## config.mk

```make
export PLATFORM = ihp-sg13g2
export DESIGN_NAME = div16x8_seq
export DESIGN_NICKNAME = d
export VERILOG_FILES = /design/src/rtl/div_pkg.sv /design/src/rtl/div_step.sv /design/src/rtl/div16x8_seq.sv
export SDC_FILE = /design/constraint.sdc
export NUM_CORES = 1
export LEC_CHECK = 0
export ABC_AREA = 1
export BUFFER_PORTS_ARGS = -buffer_cell sg13g2_buf_2
export CAP_MARGIN = 30
export CORE_UTILIZATION = 49
export DETAILED_ROUTE_END_ITERATION = 8
export GPL_TIMING_DRIVEN = 1
export HOLD_SLACK_MARGIN = 0.12
export PLACE_DENSITY = 0.7
export SYNTH_ARGS = -nofsm -noshare
export SYNTH_HDL_FRONTEND = slang
export SYNTH_SLANG_ARGS = --single-unit
```

## constraint.sdc

```tcl
create_clock -name clk -period 1.8 [get_ports clk]
set_input_delay 0.27 -clock clk [delete_from_list [all_inputs] [get_ports clk]]
set_output_delay 0.27 -clock clk [all_outputs]
set_load 0.01 [all_outputs]
```

## src/rtl/div_pkg.sv

```systemverilog
// Shared types and default widths for the sequential restoring divider.
package div_pkg;
  localparam int DW    = 16;
  localparam int VW    = 8;
  localparam int CNT_W = $clog2(DW);

  typedef enum logic [1:0] {
    IDLE = 2'd0,
    CALC = 2'd1,
    DONE = 2'd2
  } state_t;
endpackage

```

## src/rtl/div_step.sv

```systemverilog
// One combinational restoring-division step: shift in the next dividend bit,
// subtract the divisor when it fits and report that as the quotient bit.
module div_step
  import div_pkg::*;
(
  input  logic [VW-1:0] rem_i,
  input  logic          msb_i,
  input  logic [VW-1:0] divisor_i,
  output logic [VW-1:0] rem_o,
  output logic          qbit_o
);
  logic [VW:0] trial;

  // rem_i < divisor, so trial < 2*divisor and the difference fits in VW bits
  always_comb begin
    trial  = {rem_i, msb_i};
    qbit_o = (trial >= {1'b0, divisor_i});
    rem_o  = qbit_o ? VW'(trial - {1'b0, divisor_i}) : trial[VW-1:0];
  end
endmodule

```

## src/rtl/div16x8_seq.sv

```systemverilog
// Sequential unsigned 16/8 restoring divider, one quotient bit per clock,
// valid/ready on both sides; divide-by-zero answers in one cycle.
module div16x8_seq
  import div_pkg::*;
(
  input  logic          clk,
  input  logic          rst_n,
  input  logic          in_valid,
  output logic          in_ready,
  input  logic [DW-1:0] dividend,
  input  logic [VW-1:0] divisor,
  output logic          out_valid,
  input  logic          out_ready,
  output logic [DW-1:0] quotient,
  output logic [VW-1:0] remainder,
  output logic          div_by_zero
);
  localparam logic [CNT_W-1:0] LAST_STEP = CNT_W'(DW - 1);

  state_t           state_q, state_d;
  logic [DW-1:0]    dvd_q, dvd_d;
  logic [VW-1:0]    rem_q, rem_d;
  logic [VW-1:0]    dvs_q, dvs_d;
  logic [CNT_W-1:0] cnt_q, cnt_d;
  logic             dbz_q, dbz_d;
  logic             accept;
  logic [VW-1:0]    step_rem;
  logic             step_qbit;

  assign accept = in_valid && (state_q == IDLE);

  div_step u_step (
    .rem_i     (rem_q),
    .msb_i     (dvd_q[DW-1]),
    .divisor_i (dvs_q),
    .rem_o     (step_rem),
    .qbit_o    (step_qbit)
  );

  always_ff @(posedge clk) begin
    if (!rst_n) begin
      state_q <= IDLE;
    end else begin
      state_q <= state_d;
    end
  end

  always_comb begin
    state_d = state_q;
    case (state_q)
      IDLE: if (accept) state_d = (divisor == '0) ? DONE : CALC;
      CALC: if (cnt_q == LAST_STEP) state_d = DONE;
      DONE: if (out_ready) state_d = IDLE;
      default: state_d = IDLE;
    endcase
  end

  always_comb begin
    in_ready  = (state_q == IDLE);
    out_valid = (state_q == DONE);
  end

  // Dividend register doubles as the quotient: quotient bits enter at the LSB
  // as dividend bits leave at the MSB.
  always_comb begin
    dvd_d = dvd_q;
    rem_d = rem_q;
    dvs_d = dvs_q;
    cnt_d = cnt_q;
    dbz_d = dbz_q;
    if (accept) begin
      dvs_d = divisor;
      cnt_d = '0;
      if (divisor == '0) begin
        dvd_d = '1;
        rem_d = dividend[VW-1:0];
        dbz_d = 1'b1;
      end else begin
        dvd_d = dividend;
        rem_d = '0;
        dbz_d = 1'b0;
      end
    end else if (state_q == CALC) begin
      dvd_d = {dvd_q[DW-2:0], step_qbit};
      rem_d = step_rem;
      cnt_d = cnt_q + 1'b1;
    end
  end

  always_ff @(posedge clk) begin
    if (!rst_n) begin
      dvd_q <= '0;
      rem_q <= '0;
      dvs_q <= '0;
      cnt_q <= '0;
      dbz_q <= 1'b0;
    end else begin
      dvd_q <= dvd_d;
      rem_q <= rem_d;
      dvs_q <= dvs_d;
      cnt_q <= cnt_d;
      dbz_q <= dbz_d;
    end
  end

  assign quotient    = dvd_q;
  assign remainder   = rem_q;
  assign div_by_zero = dbz_q;
endmodule
```

==> results.md <==
* Status: finished, final reports clean
* GRT Overall Usage at 6.99%
* Slew HR at 91.3%
* Worst hold slack at 0.239 ns
* CTS tree: done
* Final slew viol count at 0
* Max-fanout violation count at 0
* Final min period at 1.60 ns
* Die extent in x at 127 um
* Cts bufs inserted at 9
* Clock root buffer: buf_4
* Synth Area per Inst at 14.5 um^2
* Vias per inst at 5.28
* Worst-Skew Late Latency at 0.22 ns
* Vias at 2103
* Flop and latch count out of synthesis at 39
* Final WL at 7.94 mm
* Total setup buffers inserted after CTS at 0
* Critical path data required time at 1.90 ns
* Wl on Metal2 at 4.29 mm
* Setup-failing EPs final at 0
* WP data arrival at 1.69 ns
* Slowest Stage Delay on Critical Path at 0.22 ns
* Tap cells at 0
* Peak supply drop at 5580 uV
* Final GP Congestion at 0.495
* Xor and xnor area share after synthesis at 3.84%
* Hold Fails Final Rpt at 0
* Worst-Margin Slew at 0.219 ns
* Initial antenna violation count at 0
* Most used cell, CP: nand2_2
* Simple-Gate Fraction of Synth Area at 19.6%
* Startpoint types: register
* Initial drt markers at 111
* Number of I/O port buffers at 54
* Highest net fanout along the worst path at 8
* TritonRoute pass-1 iters at 6
* Synth unique cells at 27
* Avg WL per Cell at 19.9 um
* Antenna Violating Nets Remaining at 0
* Multiplexer share of the synthesized area at 0%
* Layout cell share with drive strength beyond 1 at 20.4%
* Main combinational cell family by area after synthesis: compound AO/OA/AOI/OAI gates
* Setup_tns at 0 ns
* DR WL Metal4 at 157 um
* Synth top area cells: dfrbpq_1 46%, a21oi_1 8.5%, o21ai_1 6.8%
* Critical path type: register to register
* Ant. Diodes at 0
* Ports at 55
* CTS H-tree depth at 3
* F_max at 625 MHz
* Cell count after synthesis at 286
* RSZ-0062 raised after global routing: no
* Period utilisation layout at 88.8%
* Clk_skew at 0.00494 ns
* Syn Std Cell Area at 4150 um^2
* Leakage power total at 204 nW
* Yosys top cell by area: dfrbpq_1
* Fin nets at 427
* Post-detail-place hpwl at 6.51 mm
* Crit-path slowest cell: dfrbpq_1
* Post-route DRC violation count at 0
* Full die area at 16200 um^2
* Starting Density at 52.1%
* Clock buffer depth at 2
* Compound-Gate Fraction of Synth Area at 21.6%
* Pwr Density at 711 nW/um^2
* Synth top area share at 46.0%
* Clk sink count at 39
* Largest net degree at the start of global routing at 9
* First-pass GRT wire length at 12.5 mm
* Crit-path cells: nor2_2 -> o21ai_1 -> nand2_1 -> nand2_2 -> nand2_2 -> nand2_2 -> nand2_2 -> nand2_2 -> nand2_2 -> nand3_1 -> nand3_1 -> nand3_1 -> buf_2 -> nand2_1 -> nand2_1 -> nand3_1 -> a21oi_1
* Standard-cell rows at 23
* Number of global-route vias before repair at 2176
* Metal3 wire len at 3.50 mm
* Post-synthesis sequential area ratio at 46.0%
* Clock transition at the registers of the reported paths at 0.04 ns
* Max-Cap Viols at 0
* Commonest non-fill, non-tap cell in the layout: buf_2
* Crit path buffers/inverters at 1
* Syn. warnings at 1
* GRT Residual Overflow at 0
* Die height at 127 um
* Most frequent cells in the layout: 55 x buf_2, 39 x a21oi_1, 39 x dfrbpq_1, 39 x tiehi, 35 x nand2_1
* Worst path top cell family by delay: simple AND/OR/NAND/NOR gates
* Worst hold path type: primary input to register
* Area growth syn-to-layout at 22.0%
* Core footprint at 7970 um^2
* Setup crit end kind: register
cell usage after synthesis:
cell type  instances
or2_1              1
nand3_1            6
o21ai_1           31
nor2b_1           15
a21oi_1           39
xor2_1             2
inv_1             32
nor2_2             2
a21oi_2            6
tiehi              1
nand2b_1           3
nor4_1             1
buf_16             1
nand2_1           35
nor4_2             1
inv_2              2
and2_1             1
buf_4              1
dfrbpq_1          39
xnor2_1            9
nor2_1            19
buf_1             13
nand2_2            6
buf_8              1
nor3_1             6
a221oi_1          12
nand3b_1           1
registers in the layout (all words and copies together), names as in the netlist:
signal / flops
quotient: 16
remainder: 8
dvs_q: 8
div_by_zero: 1
cnt_q: 4
state_q: 2
area by class of cell:
cell class              count  area (um^2)
inverters                  34          189
fillers                   439         2900
clock inverters             1         5.44
repair buffers             80          680
flip-flops and latches     39         1910
tie cells                  39          283
clock buffers               9          131
multi-input cells         196         1870
layer usage:
layer	vias to the layer above	track usage, %	part of all wire [%]
Metal1	1175	-	-
Metal2	902	18.0	54
Metal4	0	0	2.0
Metal5	-	0	0
Metal3	26	10.8	44
worst reg2reg max path: cells and delay by family (launching register included):
kind | cells | stage delay, ns
AND/OR/NAND/NOR | 14 | 0.89
AO/OA/AOI/OAI | 2 | 0.22
flip-flops | 1 | 0.22
buffers and inverters | 1 | 0.15
what timing repair did:
item | 4_1_cts | 5_1_grt
gates resized for setup | 0 | 1
hold buffers | 0 | 0
setup endpoints to repair | 0 | 3
worst paths after layout:
kind                                             endpoint                       from  slack [ns]  cells after the start
worst max register to register  remainder[0]$_SDFFE_PN0P_  quotient[15]$_SDFFE_PN0P_        0.20                     17
worst min-delay path             quotient[6]$_SDFFE_PN0P_                      rst_n        0.24                      3
worst max-delay path            remainder[0]$_SDFFE_PN0P_  quotient[15]$_SDFFE_PN0P_        0.20                     17
worst min register to register      dvs_q[1]$_SDFFE_PN0P_      dvs_q[1]$_SDFFE_PN0P_        0.30                      2
logic make-up after synthesis:
family	Yosys count
compound gates	88
xor+xnor	11
buf+inv	50
other cells	1
flops	39
simple gates	97
stage by stage:
step	instance area (um^2)	setup slack, ns	utilization (%)	instances	power [mW]
detailed placement	4930	0.152	61.9	388	3.24
global placement	4930	0.237	61.9	388	3.22
CTS	5070	0.129	63.6	398	3.63
global route	5070	0.0249	63.6	398	3.87
finish	5070	0.201	63.6	398	3.61
floorplan	4430	0.380	-	324	2.87
power by group:
part | internal [mW] | total [mW] | switching, mW
Combinational | 0.624 | 1.54 | 0.913
Sequential | 1.56 | 1.69 | 0.130
Clock | 0.185 | 0.377 | 0.192
No activity file was read; power rests on OpenSTA's default activity.
